The PDK used here is ASAP7 with modified .lib files: the timing, capacitance and power values were changed, while the .lef, .gds and wire RC files are unchanged. All results below are for the modified .lib, and differ from what the original PDK gives.

## config.mk

```make
export PLATFORM = asap7
export DESIGN_NAME = logic_unit_pipe
export DESIGN_NICKNAME = d
export VERILOG_FILES = /design/src/rtl/logic_unit_pipe.sv
export SDC_FILE = /design/constraint.sdc
export NUM_CORES = 1
export LEC_CHECK = 0
export ABC_AREA = 1
export BUFFER_PORTS_ARGS = -buffer_cell BUFx2_ASAP7_75t_R
export CAP_MARGIN = 5
export CORE_ASPECT_RATIO = 1.25
export CORE_MARGIN = 0.5
export CORE_UTILIZATION = 35
export CORNER = TC
export CTS_BUF_LIST = BUFx4_ASAP7_75t_R BUFx8_ASAP7_75t_R
export CTS_CLUSTER_SIZE = 25
export DETAILED_ROUTE_END_ITERATION = 7
export PLACE_DENSITY = 0.6
export RECOVER_POWER = 25
export SLEW_MARGIN = 20
export SYNTH_ARGS = -nofsm -noshare
export SYNTH_HDL_FRONTEND = slang
export SYNTH_SLANG_ARGS = --single-unit
export TC_NLDM_LIB_FILES = /design/modified/asap7sc7p5t_AO_RVT_TT_nldm_211120.lib /design/modified/asap7sc7p5t_INVBUF_RVT_TT_nldm_220122.lib /design/modified/asap7sc7p5t_OA_RVT_TT_nldm_211120.lib /design/modified/asap7sc7p5t_SIMPLE_RVT_TT_nldm_211120.lib /design/modified/asap7sc7p5t_SEQ_RVT_TT_nldm_220123.lib
```

## constraint.sdc

```tcl
# times in ps, capacitances in fF
create_clock -name clk -period 770 [get_ports clk]
set_input_delay 38.5 -clock clk [delete_from_list [all_inputs] [get_ports clk]]
set_output_delay 38.5 -clock clk [all_outputs]
set_load 1 [all_outputs]
```

## src/rtl/logic_unit_pipe.sv

```systemverilog
// Two-stage valid/ready pipeline applying one of eight bitwise gate ops to two operands.
// Define LOGIC_UNIT_PIPE_REDUCE_EN to register {xor,or,and}-reductions of the result on out_red.
module logic_unit_pipe #(
   parameter int unsigned WIDTH = 8,
   parameter int unsigned CNT_W = 16
) (
   input  logic             clk,
   input  logic             rst,
   input  logic             in_valid,
   output logic             in_ready,
   input  logic [WIDTH-1:0] in_a,
   input  logic [WIDTH-1:0] in_b,
   input  logic [2:0]       in_op,
   output logic             out_valid,
   input  logic             out_ready,
   output logic [WIDTH-1:0] out_res,
   output logic [2:0]       out_red,
   output logic [CNT_W-1:0] op_count
);

   logic [WIDTH-1:0] a_q, b_q;
   logic [2:0]       op_q;
   logic             va_q;
   logic [WIDTH-1:0] res_q, res_d;
   logic             vb_q;
   logic [CNT_W-1:0] cnt_q;

   logic rdy_b, in_xfer, out_xfer, adv_a;

   assign rdy_b    = !vb_q || out_ready;
   assign in_ready = !va_q || rdy_b;
   assign in_xfer  = in_valid && in_ready;
   assign out_xfer = vb_q && out_ready;
   assign adv_a    = va_q && rdy_b;

   always_comb begin
      res_d = '0;
      case (op_q)
         3'd0: res_d = a_q & b_q;
         3'd1: res_d = a_q | b_q;
         3'd2: res_d = ~(a_q & b_q);
         3'd3: res_d = ~(a_q | b_q);
         3'd4: res_d = a_q ^ b_q;
         3'd5: res_d = ~(a_q ^ b_q);
         3'd6: res_d = ~a_q;
         3'd7: res_d = ~b_q;
         default: res_d = '0;
      endcase
   end

   // Stage A
   always_ff @(posedge clk) begin
      if (rst) begin
         a_q  <= '0;
         b_q  <= '0;
         op_q <= '0;
         va_q <= 1'b0;
      end else begin
         if (in_xfer) begin
            a_q  <= in_a;
            b_q  <= in_b;
            op_q <= in_op;
            va_q <= 1'b1;
         end else if (adv_a) begin
            va_q <= 1'b0;
         end
      end
   end

   // Stage B and transfer counter
   always_ff @(posedge clk) begin
      if (rst) begin
         res_q <= '0;
         vb_q  <= 1'b0;
         cnt_q <= '0;
      end else begin
         if (adv_a) begin
            res_q <= res_d;
            vb_q  <= 1'b1;
         end else if (out_xfer) begin
            vb_q <= 1'b0;
         end
         if (out_xfer) begin
            cnt_q <= cnt_q + CNT_W'(1);
         end
      end
   end

`ifdef LOGIC_UNIT_PIPE_REDUCE_EN
   logic [2:0] red_q;

   always_ff @(posedge clk) begin
      if (rst) begin
         red_q <= 3'b000;
      end else if (adv_a) begin
         red_q <= {^res_d, |res_d, &res_d};
      end
   end

   assign out_red = red_q;
`else
   assign out_red = 3'b000;
`endif

   assign out_valid = vb_q;
   assign out_res   = res_q;
   assign op_count  = cnt_q;

endmodule
```

## asap7_excerpts/config.mk

```make
# Some lines of asap7/config.mk
# The design's config.mk overrides what is set with ?=.
export DONT_USE_CELLS          = *x1p*_ASAP7* *xp*_ASAP7*
export DONT_USE_CELLS          += SDF* ICG*
export PLACE_DENSITY ?= 0.60
export MIN_ROUTING_LAYER       ?= M2
export MIN_CLK_ROUTING_LAYER   ?= M4
export MAX_ROUTING_LAYER       ?= M7
```

## asap7_excerpts/tech.lef

```lef
# Some lines of asap7/lef/asap7_tech_1x_201209.lef
LAYER M1
  TYPE ROUTING ;
  DIRECTION VERTICAL ;
  PITCH 0.036 ;
  WIDTH 0.018 ;
END M1
LAYER M2
  TYPE ROUTING ;
  DIRECTION HORIZONTAL ;
  WIDTH 0.018 ;
  PITCH 0.045 0.036 ;
END M2
LAYER M3
  TYPE ROUTING ;
  DIRECTION VERTICAL ;
  PITCH 0.036 ;
  WIDTH 0.018 ;
END M3
LAYER M4
  TYPE ROUTING ;
  DIRECTION HORIZONTAL ;
  PITCH 0.048 ;
  WIDTH 0.024 ;
END M4
LAYER M5
  TYPE ROUTING ;
  DIRECTION VERTICAL ;
  PITCH 0.048 ;
  WIDTH 0.024 ;
END M5
LAYER M6
  TYPE ROUTING ;
  DIRECTION HORIZONTAL ;
  PITCH 0.064 ;
  WIDTH 0.032 ;
END M6
LAYER M7
  TYPE ROUTING ;
  DIRECTION VERTICAL ;
  PITCH 0.064 ;
  WIDTH 0.032 ;
  TYPE ROUTING ;
  DIRECTION VERTICAL ;
END M7
# Some lines of asap7/lef/asap7sc7p5t_28_R_1x_220121a.lef
SITE asap7sc7p5t
  CLASS CORE ;
  SIZE 0.054 BY 0.270 ;
END asap7sc7p5t
```

## asap7_excerpts/setRC.tcl

```tcl
# Some lines of asap7/setRC.tcl
# kohm/um and fF/um, for estimates until the routed wires are extracted.
set_layer_rc -layer M2 -resistance 4.62311E-02 -capacitance 1.84542E-01
set_layer_rc -layer M3 -resistance 3.63251E-02 -capacitance 1.53955E-01
set_layer_rc -layer M4 -resistance 2.03083E-02 -capacitance 1.89434E-01
set_layer_rc -layer M5 -resistance 1.93005E-02 -capacitance 1.71593E-01
set_layer_rc -layer M6 -resistance 1.18619E-02 -capacitance 1.76146E-01
set_layer_rc -layer M7 -resistance 1.25311E-02 -capacitance 1.47030E-01
set_wire_rc -signal -resistance 3.23151E-02 -capacitance 1.73323E-01
set_wire_rc -clock -resistance 5.13971E-02 -capacitance 1.44549E-01
```

## asap7_excerpts/modified/cells.lib

```liberty
/* modified .lib: these are not the original PDK's values */
/* An excerpt, not the whole library; the values are the modified ones that the flow read. Cells:
   for some kinds of gate, the type with the most total area after synthesis (run 1). Some cells of
   the worst setup path after layout (run 1) are included. Some of that path's arcs have their delay
   table, with only the index points near the path's slews and loads. Of an arc's conditions, only
   those that set its delay on the path are kept. The other tables are samples, cut to their first
   index points. Units and nominal conditions, the same in each file, are given once. Other cells,
   attributes and tables are omitted. */
/* /design/modified/asap7sc7p5t_AO_RVT_TT_nldm_211120.lib (modified) */
library (asap7sc7p5t_AO_RVT_TT_nldm_211120) {
  delay_model : table_lookup;
  capacitive_load_unit (1,ff);
  leakage_power_unit : "1pW";
  time_unit : "1ps";
  voltage_unit : "1V";
  nom_voltage : 0.7;
  lu_table_template (delay_template_7x7_x1) {
    variable_1 : input_net_transition;
    variable_2 : total_output_net_capacitance;
  }
  cell (AO21x1_ASAP7_75t_R) {
    area : 0.08748;
    leakage_power () {
      value : 141.96;
    }
    pin (Y) {
      direction : output;
      function : "(A1 * A2) + (B)";
      timing () {
        related_pin : "A1";
        timing_sense : positive_unate;
        timing_type : combinational;
        cell_rise (delay_template_7x7_x1) {
          index_1 ("5, 10, 20");
          index_2 ("0.72, 1.44");
          values ( \
            "29.2816, 35.0288", \
            "31.2273, 36.9717", \
            "34.8012, 40.5517" \
          );
        }
      }
    }
    pin (A1) {
      direction : input;
      capacitance : 0.522663;
    }
    pin (A2) {
      direction : input;
      capacitance : 0.535819;
    }
    pin (B) {
      direction : input;
      capacitance : 0.536493;
    }
  }
}
/* /design/modified/asap7sc7p5t_INVBUF_RVT_TT_nldm_220122.lib (modified) */
library (asap7sc7p5t_INVBUF_RVT_TT_nldm_211120) {
  lu_table_template (delay_template_7x7_x1) {
    variable_1 : input_net_transition;
    variable_2 : total_output_net_capacitance;
  }
  power_lut_template (power_template_7x7_x1) {
    variable_1 : input_transition_time;
    variable_2 : total_output_net_capacitance;
  }
  cell (BUFx2_ASAP7_75t_R) {
    area : 0.0729;
    leakage_power () {
      value : 117.326;
    }
    pin (Y) {
      direction : output;
      function : "A";
      timing () {
        related_pin : "A";
        timing_sense : positive_unate;
        timing_type : combinational;
        cell_rise (delay_template_7x7_x1) {
          index_1 ("5, 10, 20");
          index_2 ("1.44, 2.88");
          values ( \
            "18.6816, 22.3392", \
            "20.6426, 24.2234", \
            "24.2064, 27.8114" \
          );
        }
      }
    }
    pin (A) {
      direction : input;
      capacitance : 0.475508;
    }
  }
  cell (INVx1_ASAP7_75t_R) {
    area : 0.04374;
    leakage_power () {
      value : 63.9485;
    }
    pin (Y) {
      direction : output;
      function : "!A";
      timing () {
        related_pin : "A";
        timing_sense : negative_unate;
        timing_type : combinational;
        cell_rise (delay_template_7x7_x1) {
          index_1 ("5, 10");
          index_2 ("0.72, 1.44, 2.88");
          values ( \
            "6.56179, 9.34919, 14.7967", \
            "8.26439, 11.0351, 16.4473" \
          );
        }
      }
      internal_power () {
        related_pin : "A";
        rise_power (power_template_7x7_x1) {
          index_1 ("5, 10");
          index_2 ("0.72, 1.44");
          values ( \
            "0.148323, 0.152204", \
            "0.141809, 0.14547" \
          );
        }
      }
    }
    pin (A) {
      direction : input;
      capacitance : 0.632327;
    }
  }
}
/* /design/modified/asap7sc7p5t_OA_RVT_TT_nldm_211120.lib (modified) */
library (asap7sc7p5t_OA_RVT_TT_nldm_211120) {
  lu_table_template (delay_template_7x7_x1) {
    variable_1 : input_net_transition;
    variable_2 : total_output_net_capacitance;
  }
  cell (OA211x2_ASAP7_75t_R) {
    area : 0.11664;
    pin (Y) {
      direction : output;
      function : "(A1 * B * C) + (A2 * B * C)";
      timing () {
        related_pin : "B";
        timing_sense : positive_unate;
        timing_type : combinational;
        when : "(A1 * !A2 * C)";
        cell_rise (delay_template_7x7_x1) {
          index_1 ("40, 80");
          index_2 ("1.44, 2.88, 5.76");
          values ( \
            "35.2752, 39.3389, 46.2939", \
            "41.9264, 46.1961, 53.2508" \
          );
        }
      }
    }
    pin (A1) {
      direction : input;
      capacitance : 0.434402;
    }
    pin (A2) {
      direction : input;
      capacitance : 0.460048;
    }
    pin (B) {
      direction : input;
      capacitance : 0.350493;
    }
    pin (C) {
      direction : input;
      capacitance : 0.359964;
    }
  }
  cell (OAI21x1_ASAP7_75t_R) {
    area : 0.11664;
    leakage_power () {
      value : 106.465;
    }
    pin (Y) {
      direction : output;
      function : "(!A1 * !A2) + (!B)";
    }
    pin (A1) {
      direction : input;
      capacitance : 0.990036;
    }
    pin (A2) {
      direction : input;
      capacitance : 0.847722;
    }
    pin (B) {
      direction : input;
      capacitance : 1.11311;
    }
  }
}
/* /design/modified/asap7sc7p5t_SIMPLE_RVT_TT_nldm_211120.lib (modified) */
library (asap7sc7p5t_SIMPLE_RVT_TT_nldm_211120) {
  lu_table_template (delay_template_7x7_x1) {
    variable_1 : input_net_transition;
    variable_2 : total_output_net_capacitance;
  }
  power_lut_template (power_template_7x7_x1) {
    variable_1 : input_transition_time;
    variable_2 : total_output_net_capacitance;
  }
  cell (AND3x1_ASAP7_75t_R) {
    area : 0.08748;
    leakage_power () {
      value : 75.57;
    }
    pin (Y) {
      direction : output;
      function : "(A * B * C)";
      timing () {
        related_pin : "A";
        timing_sense : positive_unate;
        timing_type : combinational;
        cell_rise (delay_template_7x7_x1) {
          index_1 ("5, 10, 20");
          index_2 ("0.72, 1.44, 2.88");
          values ( \
            "26.5029, 31.0796, 38.9066", \
            "28.0708, 32.7047, 40.4418", \
            "31.5388, 36.0395, 43.8528" \
          );
        }
      }
    }
    pin (A) {
      direction : input;
      capacitance : 0.542575;
    }
    pin (B) {
      direction : input;
      capacitance : 0.508774;
    }
    pin (C) {
      direction : input;
      capacitance : 0.508107;
    }
  }
  cell (NAND2x1_ASAP7_75t_R) {
    area : 0.08748;
    leakage_power () {
      value : 97.622;
    }
    pin (Y) {
      direction : output;
      function : "(!A) + (!B)";
      timing () {
        related_pin : "B";
        timing_sense : negative_unate;
        timing_type : combinational;
        cell_rise (delay_template_7x7_x1) {
          index_1 ("40, 80, 160, 320");
          index_2 ("0.72, 1.44");
          values ( \
            "27.3749, 34.6689", \
            "37.1952, 47.2726", \
            "51.5841, 65.1288", \
            "73.1833, 90.812" \
          );
        }
      }
      internal_power () {
        related_pin : "B";
        rise_power (power_template_7x7_x1) {
          index_1 ("5, 10, 20");
          index_2 ("0.72, 1.44, 2.88");
          values ( \
            "0.242369, 0.25201, 0.259819", \
            "0.232834, 0.240388, 0.249125", \
            "0.223401, 0.229149, 0.237855" \
          );
        }
      }
    }
    pin (A) {
      direction : input;
      capacitance : 0.732735;
    }
    pin (B) {
      direction : input;
      capacitance : 0.732845;
    }
  }
  cell (NAND2x2_ASAP7_75t_R) {
    area : 0.1458;
    pin (Y) {
      direction : output;
      function : "(!A) + (!B)";
      timing () {
        related_pin : "B";
        timing_sense : negative_unate;
        timing_type : combinational;
        cell_fall (delay_template_7x7_x1) {
          index_1 ("20, 40, 80");
          index_2 ("11.52, 23.04, 46.08");
          values ( \
            "40.1641, 65.7686, 116.639", \
            "50.7087, 76.1698, 126.739", \
            "66.7173, 96.8591, 147.478" \
          );
        }
      }
    }
    pin (A) {
      direction : input;
      capacitance : 1.42232;
    }
    pin (B) {
      direction : input;
      capacitance : 1.50924;
    }
  }
  cell (NOR2x1_ASAP7_75t_R) {
    area : 0.08748;
    leakage_power () {
      value : 81.2422;
    }
    pin (Y) {
      direction : output;
      function : "(!A * !B)";
    }
    pin (A) {
      direction : input;
      capacitance : 0.801088;
    }
    pin (B) {
      direction : input;
      capacitance : 0.813744;
    }
  }
  cell (NOR2x2_ASAP7_75t_R) {
    area : 0.1458;
    pin (Y) {
      direction : output;
      function : "(!A * !B)";
      timing () {
        related_pin : "A";
        timing_sense : negative_unate;
        timing_type : combinational;
        cell_fall (delay_template_7x7_x1) {
          index_1 ("40, 80");
          index_2 ("1.44, 2.88");
          values ( \
            "24.0105, 29.1407", \
            "32.2977, 38.9199" \
          );
        }
      }
    }
    pin (A) {
      direction : input;
      capacitance : 1.54463;
    }
    pin (B) {
      direction : input;
      capacitance : 1.64066;
    }
  }
  cell (OR3x1_ASAP7_75t_R) {
    area : 0.08748;
    leakage_power () {
      value : 93.8472;
    }
    pin (Y) {
      direction : output;
      function : "(A) + (B) + (C)";
      timing () {
        related_pin : "A";
        timing_sense : positive_unate;
        timing_type : combinational;
        cell_rise (delay_template_7x7_x1) {
          index_1 ("5, 10, 20");
          index_2 ("0.72, 1.44");
          values ( \
            "17.2961, 21.2745", \
            "19.4745, 23.4454", \
            "23.212, 27.1925" \
          );
        }
      }
    }
    pin (A) {
      direction : input;
      capacitance : 0.538273;
    }
    pin (B) {
      direction : input;
      capacitance : 0.503286;
    }
    pin (C) {
      direction : input;
      capacitance : 0.503547;
    }
  }
  cell (TIELOx1_ASAP7_75t_R) {
    area : 0.04374;
    leakage_power () {
      value : 2.05293;
    }
    pin (L) {
      direction : output;
      function : "0";
    }
  }
  cell (XOR2x2_ASAP7_75t_R) {
    area : 0.16038;
    leakage_power () {
      value : 311.084;
    }
    pin (Y) {
      direction : output;
      function : "(A * !B) + (!A * B)";
      timing () {
        related_pin : "A";
        timing_sense : positive_unate;
        timing_type : combinational;
        when : "!B";
        cell_rise (delay_template_7x7_x1) {
          index_1 ("5, 10");
          index_2 ("1.44, 2.88");
          values ( \
            "37.8516, 44.2711", \
            "39.8338, 46.2489" \
          );
        }
      }
    }
    pin (A) {
      direction : input;
      capacitance : 0.745878;
    }
    pin (B) {
      direction : input;
      capacitance : 0.787345;
    }
  }
}
/* /design/modified/asap7sc7p5t_SEQ_RVT_TT_nldm_220123.lib (modified) */
library (asap7sc7p5t_SEQ_RVT_TT_nldm_220123) {
  lu_table_template (delay_template_7x7) {
    variable_1 : input_net_transition;
    variable_2 : total_output_net_capacitance;
  }
  power_lut_template (passive_power_template_7x1) {
    variable_1 : input_transition_time;
  }
  cell (DFFHQNx1_ASAP7_75t_R) {
    area : 0.2916;
    leakage_power () {
      value : 206.763;
    }
    pin (QN) {
      direction : output;
      function : "IQN";
      timing () {
        related_pin : "CLK";
        timing_sense : non_unate;
        timing_type : rising_edge;
        cell_rise (delay_template_7x7) {
          index_1 ("20, 40, 80");
          index_2 ("1.44, 2.88, 5.76, 11.52");
          values ( \
            "62.9918, 71.8021, 86.5728, 112.807", \
            "68.9892, 77.8058, 92.5717, 118.821", \
            "77.2342, 86.0563, 100.827, 127.071" \
          );
        }
      }
    }
    pin (CLK) {
      direction : input;
      capacitance : 0.465241;
      internal_power () {
        when : "(!D * !QN)";
        fall_power (passive_power_template_7x1) {
          index_1 ("5, 10, 20");
          values ( \
            "0.700081, 0.695894, 0.688697" \
          );
        }
      }
    }
    pin (D) {
      direction : input;
      capacitance : 0.547646;
    }
    ff (IQN,IQNN) {
      clocked_on : "CLK";
      next_state : "!D";
    }
  }
}
```

(results with the modified .lib)
Cells and area after synthesis (run 1), for the excerpt's cell types

Instances and area:

| cell type        | number | area of all instances (um2) |
|---|---|---|
| DFFHQNx1         | 45     | 13.122 |
| INVx1            | 105    | 4.593 |
| NAND2x1          | 52     | 4.549 |
| OAI21x1          | 36     | 4.199 |
| NOR2x1           | 36     | 3.149 |
| OA211x2          | 20     | 2.333 |
| AO21x1           | 24     | 2.100 |
| BUFx2            | 25     | 1.822 |
| AND3x1           | 11     | 0.962 |
| XOR2x2           | 4      | 0.642 |
| NAND2x2          | 3      | 0.437 |
| OR3x1            | 4      | 0.350 |
| NOR2x2           | 2      | 0.292 |
| TIELOx1          | 1      | 0.044 |
| other types (11) | 48     | 5.263 |
| total            | 416    | 43.857 |

Cell delays on the worst setup path of the routed design (run 1)

With extracted wires. A load is pins plus wire; the timer also models wire resistance, so a delay can differ from the table's value at that load.

Path type: reg2reg
Launch clock arrival: 61.4 ps

Arc by arc:

| cell type | timing arc | edge in and out | input wire delay (ps) | slew at the input (ps) | load capacitance (fF) | cell delay (ps) | output arrival (ps) |
|---|---|---|---|---|---|---|---|
| DFFHQNx1  | CLK to QN  | rise to rise    | 0.0                   | 27.6                   | 3.68                  | 78.1            | 139.5 |
| NOR2x2    | A to Y     | rise to fall    | 0.3                   | 49.7                   | 2.23                  | 29.0            | 168.8 |
| NAND2x2   | B to Y     | fall to rise    | 0.2                   | 28.7                   | 2.65                  | 28.8            | 197.8 |
| NAND2x2   | B to Y     | rise to fall    | 0.1                   | 31.2                   | 27.54                 | 76.2            | 274.1 |
| NAND2x1   | B to Y     | fall to rise    | 11.2                  | 153.5                  | 0.60                  | 48.3            | 333.6 |
| OA211x2   | B to Y     | rise to rise    | 0.1                   | 51.8                   | 0.60                  | 34.8            | 368.5 |

Data arrival time: 368.5 ps
Required time: 819.9 ps
Path slack: 451.3 ps

(results with the modified .lib)
==> results of run 1 <==
[through the flow]
stage / hold slack [ps] / worst slack (ps) / utilization, %
6_report: 4.92 / 451 / 39.9
5_1_grt: 0.101 / 430 / 39.9
4_1_cts: 1.30 / 451 / 38.8
3_5_place_dp: 73.2 / 448 / 38.1
3_3_place_gp: 71.4 / 452 / 38.1
2_1_floorplan: 58.0 / 500 / -
[synthesized netlist by cell type]
master,number
OA21x2,7
OR3x1,4
XOR2x2,4
OA211x2,20
NAND3x1,1
BUFx3,11
NOR3x1,5
AND2x2,8
BUFx4f,1
INVx1,105
TIELOx1,1
BUFx6f,1
OAI22x1,8
DFFHQNx1,45
INVx3,2
AND3x1,11
OAI21x1,36
INVx2,2
NOR2x1,36
NAND2x1,52
AO21x1,24
NAND2x2,3
AOI21x1,2
BUFx2,25
NOR2x2,2
[where the power goes]
group | switching [mW] | internal [mW] | total [mW]
registers | 0.00411 | 0.0885 | 0.0926
logic | 0.0174 | 0.0168 | 0.0342
clock network | 0.0232 | 0.0128 | 0.0360
[layout make-up]
class	count	share of cell area [%]
Inverter	109	9.86
Sequential cell	45	26.7
Multi-Input combinational cell	223	46.3
Clock buffer	6	1.39
Clock inverter	2	0.326
Timing Repair Buffer	66	9.77
Tap cell	92	5.45
Tie cell	3	0.267
[metal layers]
layer  wire, um  track usage [%]
M2          270             11.8
M3          383             14.0
M4           35             1.83
M5           27             2.50
M6            0                0
M7            0                0
[registers in the layout (all words and copies together), names as in the netlist]
register / count
b_q: 8
out_res: 8
op_q: 3
out_valid: 1
a_q: 8
va_q: 1
op_count: 16
[worst min-delay path by stage]
stage | cells past startpoint | slack, ps | endpoint
global route | 2 | 0.1 | b_q[6]
floorplan | 2 | 58 | out_valid
global placement | 3 | 71 | op_count[13]
finish | 2 | 5 | b_q[6]
CTS | 2 | 1 | op_q[1]
detailed placement | 3 | 73 | op_count[13]
[cell families (layout without fill, tap and decap cells)]
family | after synthesis | in the layout | share of synthesized area (%)
AOI/OAI and AO/OA | 97 | 97 | 24.5
xor gates and xnor gates | 4 | 4 | 1.46
and+or+nand+nor | 122 | 122 | 26.0
buffers and inverters | 147 | 183 | 18.0
DFF | 45 | 45 | 29.9
other | 1 | 3 | 0.0997
==> metrics, run 1 <==
# hold bufs at CTS=0; GRT Total Usage=6.26%; final HPWL from detailed placement=551 um; Hold Crit Start=in_b[6]; most common cell after layout, fill and taps aside=INVx1; stages on the worst setup path=5; Register Area=13.1 um2; Mapped Avg Cell Area=0.105 um2; Setup CP Type=register to register; final setup fails=0; maximum clock frequency=3140 MHz; H-tree Lvls=2; YS warnings=1; Synth area leaders=DFFHQNx1, INVx1, NAND2x1; drt pass-1 iters=2; Crit Path Max Fanout=39; crit path DAT=369 ps; CP startpoint kind=register; gr ovfl total=0; die width=11.0 um; Worst Reg-to-Reg Cells=5; Vias/cell=5.38; postcts setup bufs=0; CP endpoint=b_q[0]; post_cts resized=0; vias in the first global route=2,766; Slew headroom=32.2%; Mapped Area=43.9 um2; P_leak=37.2 nW; Vias=2,937; Fill cells=684; sequential fraction of the synthesis area=29.9%; Skew-Pair Late Insertion Delay=64 ps; Post-Syn Instances=416; most frequent CP cell=NAND2x2; Core ar.=123 um2; IO buf count=48; slowest library cell on the worst path=DFFHQNx1; Post-DP Area=47.1 um2; pin count of the biggest net entering global routing=40; post-route clock period utilization=41.4%; Setup crit start=out_valid; CP delay by family, top=simple AND/OR/NAND/NOR gates; Final Cell Area=49.2 um2; Max IR drop VDD=0.857 mV; Max Root-Sink Buffers=2; Required @ worst endpoint=820 ps; worst path buffer plus inverter count=0; die footprint=149 um2; Cell Count, Final, Fillers Out=546; share of layout cells above drive strength 1=26.9%; area growth from synthesis to layout=12.3%; max-cap viol count=0; commonest cells after routing, fill and taps aside=INVx1, BUFx2, NAND2x1, DFFHQNx1; R2R setup slack=451 ps; placed cells=520; Inserted Diodes=0; register bit count reported by yosys=45; TritonCTS clock tree=done; worst path cell trace=NOR2x2, NAND2x2, NAND2x2, NAND2x1, OA211x2; RSZ-0062 raised after global routing=false; drt total wl=717 um; CP max stage delay=78 ps; Starting Density=35.5%; worst flop-to-flop path endpoint=b_q[0]; worst slew pin tran=217 ps; RR Startpoint=out_valid; Synth top area share=29.9%; Chip Height=13.5 um; critical path endpoint category=register; ANT nets after route=0; DRT iter0 DRCs=36; pwr dens=3310 mW/mm2; floorplan row count=46; drt wl/cell=1.31 um; fin crit period=319 ps; outcome=finished, final reports clean; area leader, netlist=DFFHQNx1; overall power=163 uW; Final GP Congestion=0.503; skew final=3.90 ps; Hold Crit Class=input pin to register; CTS buffer count=5; Synth cell types=25; clk root buf=BUFx4; DRC=0; setup TNS=0 ps; multi-input logic area=22.8 um2; first-pass GRT wire length=1200 um; Final Hold Vio Count=0; Final Net Count=476; Pins Over Slew Limit=0; Ports=52; CTS sink cnt=45; Reg clk slew, reported paths=28 ps
Power figures use the tool's default switching activity.
==> inputs of run 2 (changes only) <==
--- a/config.mk
+++ b/config.mk
@@ -5,7 +5,7 @@
 export SDC_FILE = /design/constraint.sdc
 export NUM_CORES = 1
 export LEC_CHECK = 0
-export ABC_AREA = 1
+export ABC_AREA = 0
 export BUFFER_PORTS_ARGS = -buffer_cell BUFx2_ASAP7_75t_R
 export CAP_MARGIN = 5
 export CORE_ASPECT_RATIO = 1.25
@@ -15,7 +15,7 @@
 export CTS_BUF_LIST = BUFx4_ASAP7_75t_R BUFx8_ASAP7_75t_R
 export CTS_CLUSTER_SIZE = 25
 export DETAILED_ROUTE_END_ITERATION = 7
-export PLACE_DENSITY = 0.6
+export PLACE_DENSITY = 0.61
 export RECOVER_POWER = 25
 export SLEW_MARGIN = 20
 export SYNTH_ARGS = -nofsm -noshare
==> constraint.sdc (replaced) <==
# times in ps, capacitances in fF
create_clock -name clk -period 320 [get_ports clk]
set_input_delay 16 -clock clk [delete_from_list [all_inputs] [get_ports clk]]
set_output_delay 16 -clock clk [all_outputs]
set_load 1 [all_outputs]
(results with the modified .lib)
==> run 2 against run 1 <==
Effect of this change:
- the run now ends with setup timing unresolved
- sequential share of layout area up 0.18 points
- register-to-register slack lost 460 ps
- area after synthesis fell by 8.0%
- critical path depth did not move
- clock-buffer cell count fell by 1
- clock skew increased by 0.65 ps
- setup slack worse by 460 ps
- hold slack improved by 3.1 ps
- synthesized cell count fell by 17%
- routed wire length increased by 6.0%
==> metrics, run 2 <==
outcome=finished with violations; failing checks=setup timing; Max IR drop VDD=2.25 mV; DRC=0; largest family of logic cells by synthesized area=compound AO/OA/AOI/OAI gates; Compound-Gate Fraction of Synth Area=29.1%; clk root buf=BUFx4; final setup fails=2; skew final=4.56 ps; worst path cell trace=OR4x1, OR3x1, OR5x1, XNOR2x1, AND2x4; min setup slack post-route=-8.66 ps; simple-gate share of the synthesized area=21.8%; placed cells=455; Mapped Avg Cell Area=0.117 um2; crit path DAT=391 ps; post-route clock period utilization=103%; XOR/XNOR Fraction of Synth Area=3.65%; Worst Reg-to-Reg Cells=5; P_leak=40.2 nW; floorplan row count=44; H-tree Lvls=2; Final GP Congestion=0.489; Inserted Diodes=0; Reg clk slew, reported paths=32 ps; pin count of the biggest net entering global routing=40; GRT Total Usage=7.11%; pwr dens=8120 mW/mm2; Final Hold Vio Count=0; slowest library cell on the worst path=OR5x1; max reg flops=16; share of layout cells above drive strength 1=48.0%; CP startpoint kind=register; Pins Over Slew Limit=0; Setup CP Type=register to register; Chip Height=13 um; sequential fraction of the synthesis area=32.5%; drt pass-1 iters=4; final HPWL from detailed placement=522 um; RSZ-0062 raised after global routing=true; Skew-Pair Late Insertion Delay=65 ps; Main synth FF type=DFFHQNx1; R2R setup slack=-9 ps; Hold Path End=out_valid; Core ar.=114 um2; area leader, netlist=DFFHQNx1; gr ovfl total=0; CP max stage delay=76 ps; commonest cells after routing, fill and taps aside=BUFx2, DFFHQNx1, OA211x2, INVx1, AO21x1; Synth area leaders=DFFHQNx1, OA211x2, BUFx2; RR Startpoint=op_count[2]; maximum clock frequency=3040 MHz; max-cap viol count=0; register bit count reported by yosys=45; Vias/cell=6.04; Crit Path Max Fanout=5; die footprint=138 um2; Post-Syn Instances=346; Min-Delay Path Depth=4; Synth cell types=24; Final Net Count=441; Synth top area share=32.5%; TritonCTS clock tree=done; Starting Density=35.5%; drt wl/cell=1.50 um; Post-synth ARST share=0%; fin crit period=329 ps; Required @ worst endpoint=382 ps; CTS sink cnt=45; Max Root-Sink Buffers=2; Ports=52; area growth from synthesis to layout=21.3%; Vias=3,062; Hold Crit Class=input pin to register; first-pass GRT wire length=1260 um; top cells by count, synth=BUFx2, DFFHQNx1, OA211x2; worst flop-to-flop path endpoint=op_count[14]; final design utilization=43.1%; IO buf count=48; Mapped Area=40.3 um2; Cell Count, Final, Fillers Out=507; drt total wl=760 um; most common cell after layout, fill and taps aside=BUFx2; worst slew pin tran=93.9 ps; Hold Crit Start=out_ready; Slew headroom=70.7%; ANT nets after route=0; YS warnings=1; DRT iter0 DRCs=66; vias in the first global route=2,920; critical path endpoint category=register; Adder-Cell Fraction of Synth Area=0%; die width=10.6 um; CTS buffer count=5
## run 2: repair_timing
item,CTS,global route
hold buffers,42,0
gates cloned,0,0
gates resized for setup,0,1
setup endpoints to repair,3,6
pin swaps,3,0
hold endpoints to repair,21,0
setup buffers,1,1
## run 2: critical path: cells and delay by family (launching register included)
family                    cells  cell delay, ps
and+or+nand+nor               4             210
DFF                           1              64
xor gates and xnor gates      1              51
## run 2: power by group
group	internal (mW)	switching, mW	total (mW)
Combinational	0.0500	0.0371	0.0871
Sequential	0.213	0.00808	0.221
Clock	0.0270	0.0621	0.0891
Total	0.290	0.107	0.397
## run 2: layout make-up
| cell class | count | area, um2 |
|---|---|---|
| fillers | 622 | 64.6 |
| clock inverters | 3 | 0.496 |
| flip-flops and latches | 45 | 13.1 |
| repair buffers | 109 | 8.34 |
| clock buffers | 5 | 0.510 |
| well taps | 88 | 2.57 |
| tie cells | 3 | 0.131 |
| inverters | 40 | 1.75 |
| multi-input cells | 214 | 22.0 |
## run 2: cells by family after synthesis
| kind of cell | Yosys count |
|---|---|
| AO/OA/AOI/OAI | 107 |
| XOR/XNOR | 9 |
| buffers and inverters | 86 |
| other | 1 |
| flip-flops | 45 |
| AND/OR/NAND/NOR | 98 |
## run 2: per-layer routing
metal,track usage (%),vias up,wire length [um]
M7,0,-,0
M6,0,0,0
M5,1.86,0,21
M4,1.84,29,48
M3,16.3,125,402
M2,14.0,1604,288
M1,-,1304,-
## run 2: worst max-delay path by stage
stage | depth (start not counted) | slack, ps | endpoint | from
final | 5 | -9 | op_count[14] | op_count[2]
after global routing | 5 | -19 | op_count[14] | op_count[2]
after CTS | 5 | -11 | op_count[14] | op_count[2]
after detailed placement | 5 | -12 | op_count[14] | op_count[2]
after global placement | 5 | -6 | op_count[14] | op_count[3]
after floorplan | 6 | -18 | op_count[14] | op_count[3]
## run 2: metrics by stage
step	hold slack (ps)	power (mW)	instance area [um2]	TNS [ps]	setup WS (ps)
finish	7.99	0.397	48.9	-11.2	-8.66
global route	7.41	0.408	48.9	-53.1	-18.8
CTS	6.72	0.399	48.8	-14.2	-11.3
detailed placement	37.4	0.310	44.6	-22.1	-12.0
global placement	36.8	0.310	44.6	-11.4	-6.45
floorplan	13.6	0.302	40.4	-34.5	-18.3
==> inputs of run 3 (changes only) <==
--- a/config.mk
+++ b/config.mk
@@ -8,6 +8,8 @@
 export ABC_AREA = 0
 export BUFFER_PORTS_ARGS = -buffer_cell BUFx2_ASAP7_75t_R
 export CAP_MARGIN = 5
+export CELL_PAD_IN_SITES_DETAIL_PLACEMENT = 1
+export CELL_PAD_IN_SITES_GLOBAL_PLACEMENT = 1
 export CORE_ASPECT_RATIO = 1.25
 export CORE_MARGIN = 0.5
 export CORE_UTILIZATION = 35
@@ -15,7 +17,7 @@
 export CTS_BUF_LIST = BUFx4_ASAP7_75t_R BUFx8_ASAP7_75t_R
 export CTS_CLUSTER_SIZE = 25
 export DETAILED_ROUTE_END_ITERATION = 7
-export PLACE_DENSITY = 0.61
+export PLACE_DENSITY = 0.73
 export RECOVER_POWER = 25
 export SLEW_MARGIN = 20
 export SYNTH_ARGS = -nofsm -noshare
(results with the modified .lib)
==> run 3 against run 2 <==
Effect of this change:
- power is 0.90% lower
- the flow still finishes with violations (setup timing)
- cell area is essentially flat
- register-to-register slack better by 3 ps
==> metrics, run 3 (synthesis results as in run 2) <==
Final Cell Area=48.9 um2; CP delay by family, top=simple AND/OR/NAND/NOR gates; Hold Crit Start=out_ready; RR Startpoint=op_count[3]; slowest library cell on the worst path=OR5x1; Vias=3,181; max-cap viol count=0; worst flop-to-flop path endpoint=op_count[14]; IO buf count=48; Max IR drop VDD=2.29 mV; RSZ-0062 raised after global routing=true; max reg flops=16; M3 wire length=439 um; drt wl/cell=1.61 um; ANT nets after route=0; final design utilization=43.0%; maximum clock frequency=3070 MHz; post_cts resized=0; CTS buffer count=5; pin count of the biggest net entering global routing=31; Final Net Count=444; drt pass-1 iters=4; die footprint=138 um2; P_leak=40.4 nW; Chip Height=13 um; worst path cell trace=OR4x1, OR3x1, OR5x1, XNOR2x1, AND2x4; clk root buf=BUFx4; Reg clk slew, reported paths=30 ps; outcome=finished with violations; CP startpoint kind=register; worst path buffer plus inverter count=0; Post-DP Area=44.8 um2; CTS sink cnt=45; Setup CP Type=register to register; skew final=4.36 ps; failing checks=setup timing; Slew headroom=68.9%; min setup slack post-route=-5.69 ps; hold_ws=9.16 ps; Worst Reg-to-Reg Cells=5; Hold Path End=out_valid; Inserted Diodes=0; Starting Density=35.5%; Final Hold Vio Count=0; routed length on M4=41 um; TritonCTS clock tree=done; Min-Delay Path Depth=4; M2 wire length=324 um; GRT Total Usage=7.62%; Required @ worst endpoint=382 ps; vias in the first global route=3,069; Setup crit start=op_count[3]; crit path DAT=388 ps; Final GP Congestion=0.504; H-tree Lvls=2; Max Root-Sink Buffers=2; DRC=0; area growth from synthesis to layout=21.2%; final setup fails=2; Crit Path Max Fanout=5; worst slew pin tran=99.5 ps; post-route clock period utilization=102%; critical path endpoint category=register; drt total wl=822 um; commonest cells after routing, fill and taps aside=BUFx2, DFFHQNx1, OA211x2, INVx1, AO21x1; fin crit period=326 ps; Hold Crit Class=input pin to register; first-pass GRT wire length=1350 um; Ports=52; R2R setup slack=-6 ps; floorplan row count=44; final HPWL from detailed placement=572 um; share of layout cells above drive strength 1=48.3%; Vias/cell=6.24; setup TNS=-8.84 ps; CP max stage delay=76 ps; Core ar.=114 um2; Skew-Pair Late Insertion Delay=64 ps; pwr dens=8050 mW/mm2; overall power=393 uW; DRT iter0 DRCs=91; most common cell after layout, fill and taps aside=BUFx2; die width=10.6 um; gr ovfl total=0; Pins Over Slew Limit=0
-- run 3: final cells by class --
class,instances,area [um2]
clock buffer,5,0.510
clock inverter,3,0.248
fill,781,64.7
inverter,40,1.75
multi-input combinational,214,22.0
sequential,45,13.1
tap,88,2.57
tie,3,0.131
timing repair buffer,112,8.54
-- run 3: per-layer routing --
layer	track usage, %	up-vias	part of all wire [%]
M1	-	1309	-
M2	15.1	1742	39
M3	17.6	109	53
M4	1.99	21	5.0
M5	1.80	0	2.1
M6	0	0	0
M7	0	-	0
-- run 3: timing repair --
action	4_1_cts	5_1_grt
endpoints found under the setup margin	3	4
pin swaps	3	1
endpoints found under the hold margin	21	0
setup buffers	3	0
hold buffers	42	0
-- run 3: report_power, final --
group          switching, mW  internal (mW)  leakage (nW)
sequential           0.00820          0.213          9.06
clock                 0.0590         0.0253         0.865
combinational         0.0377         0.0503          30.5
-- run 3: how the worst max path moves through the flow --
stage              endpoint  cells past startpoint
3_5_place_dp   op_count[14]                      5
5_1_grt        op_count[14]                      5
2_1_floorplan  op_count[14]                      6
4_1_cts        op_count[14]                      5
6_report       op_count[14]                      5
3_3_place_gp   op_count[14]                      5
-- run 3: worst register-to-register path, stage by stage (launching register included) --
cell and delay, ps:
DFFHQNx1 63, OR4x1 52, OR3x1 53, OR5x1 76, XNOR2x1 51, AND2x4 28
-- run 3: per-stage QoR --
stage / instances / setup WS [ps]
2_1_floorplan: 348 / -18.3
3_3_place_gp: 457 / -7.26
3_5_place_dp: 457 / -11.1
4_1_cts: 510 / -6.86
5_1_grt: 510 / -16.0
6_report: 510 / -5.69
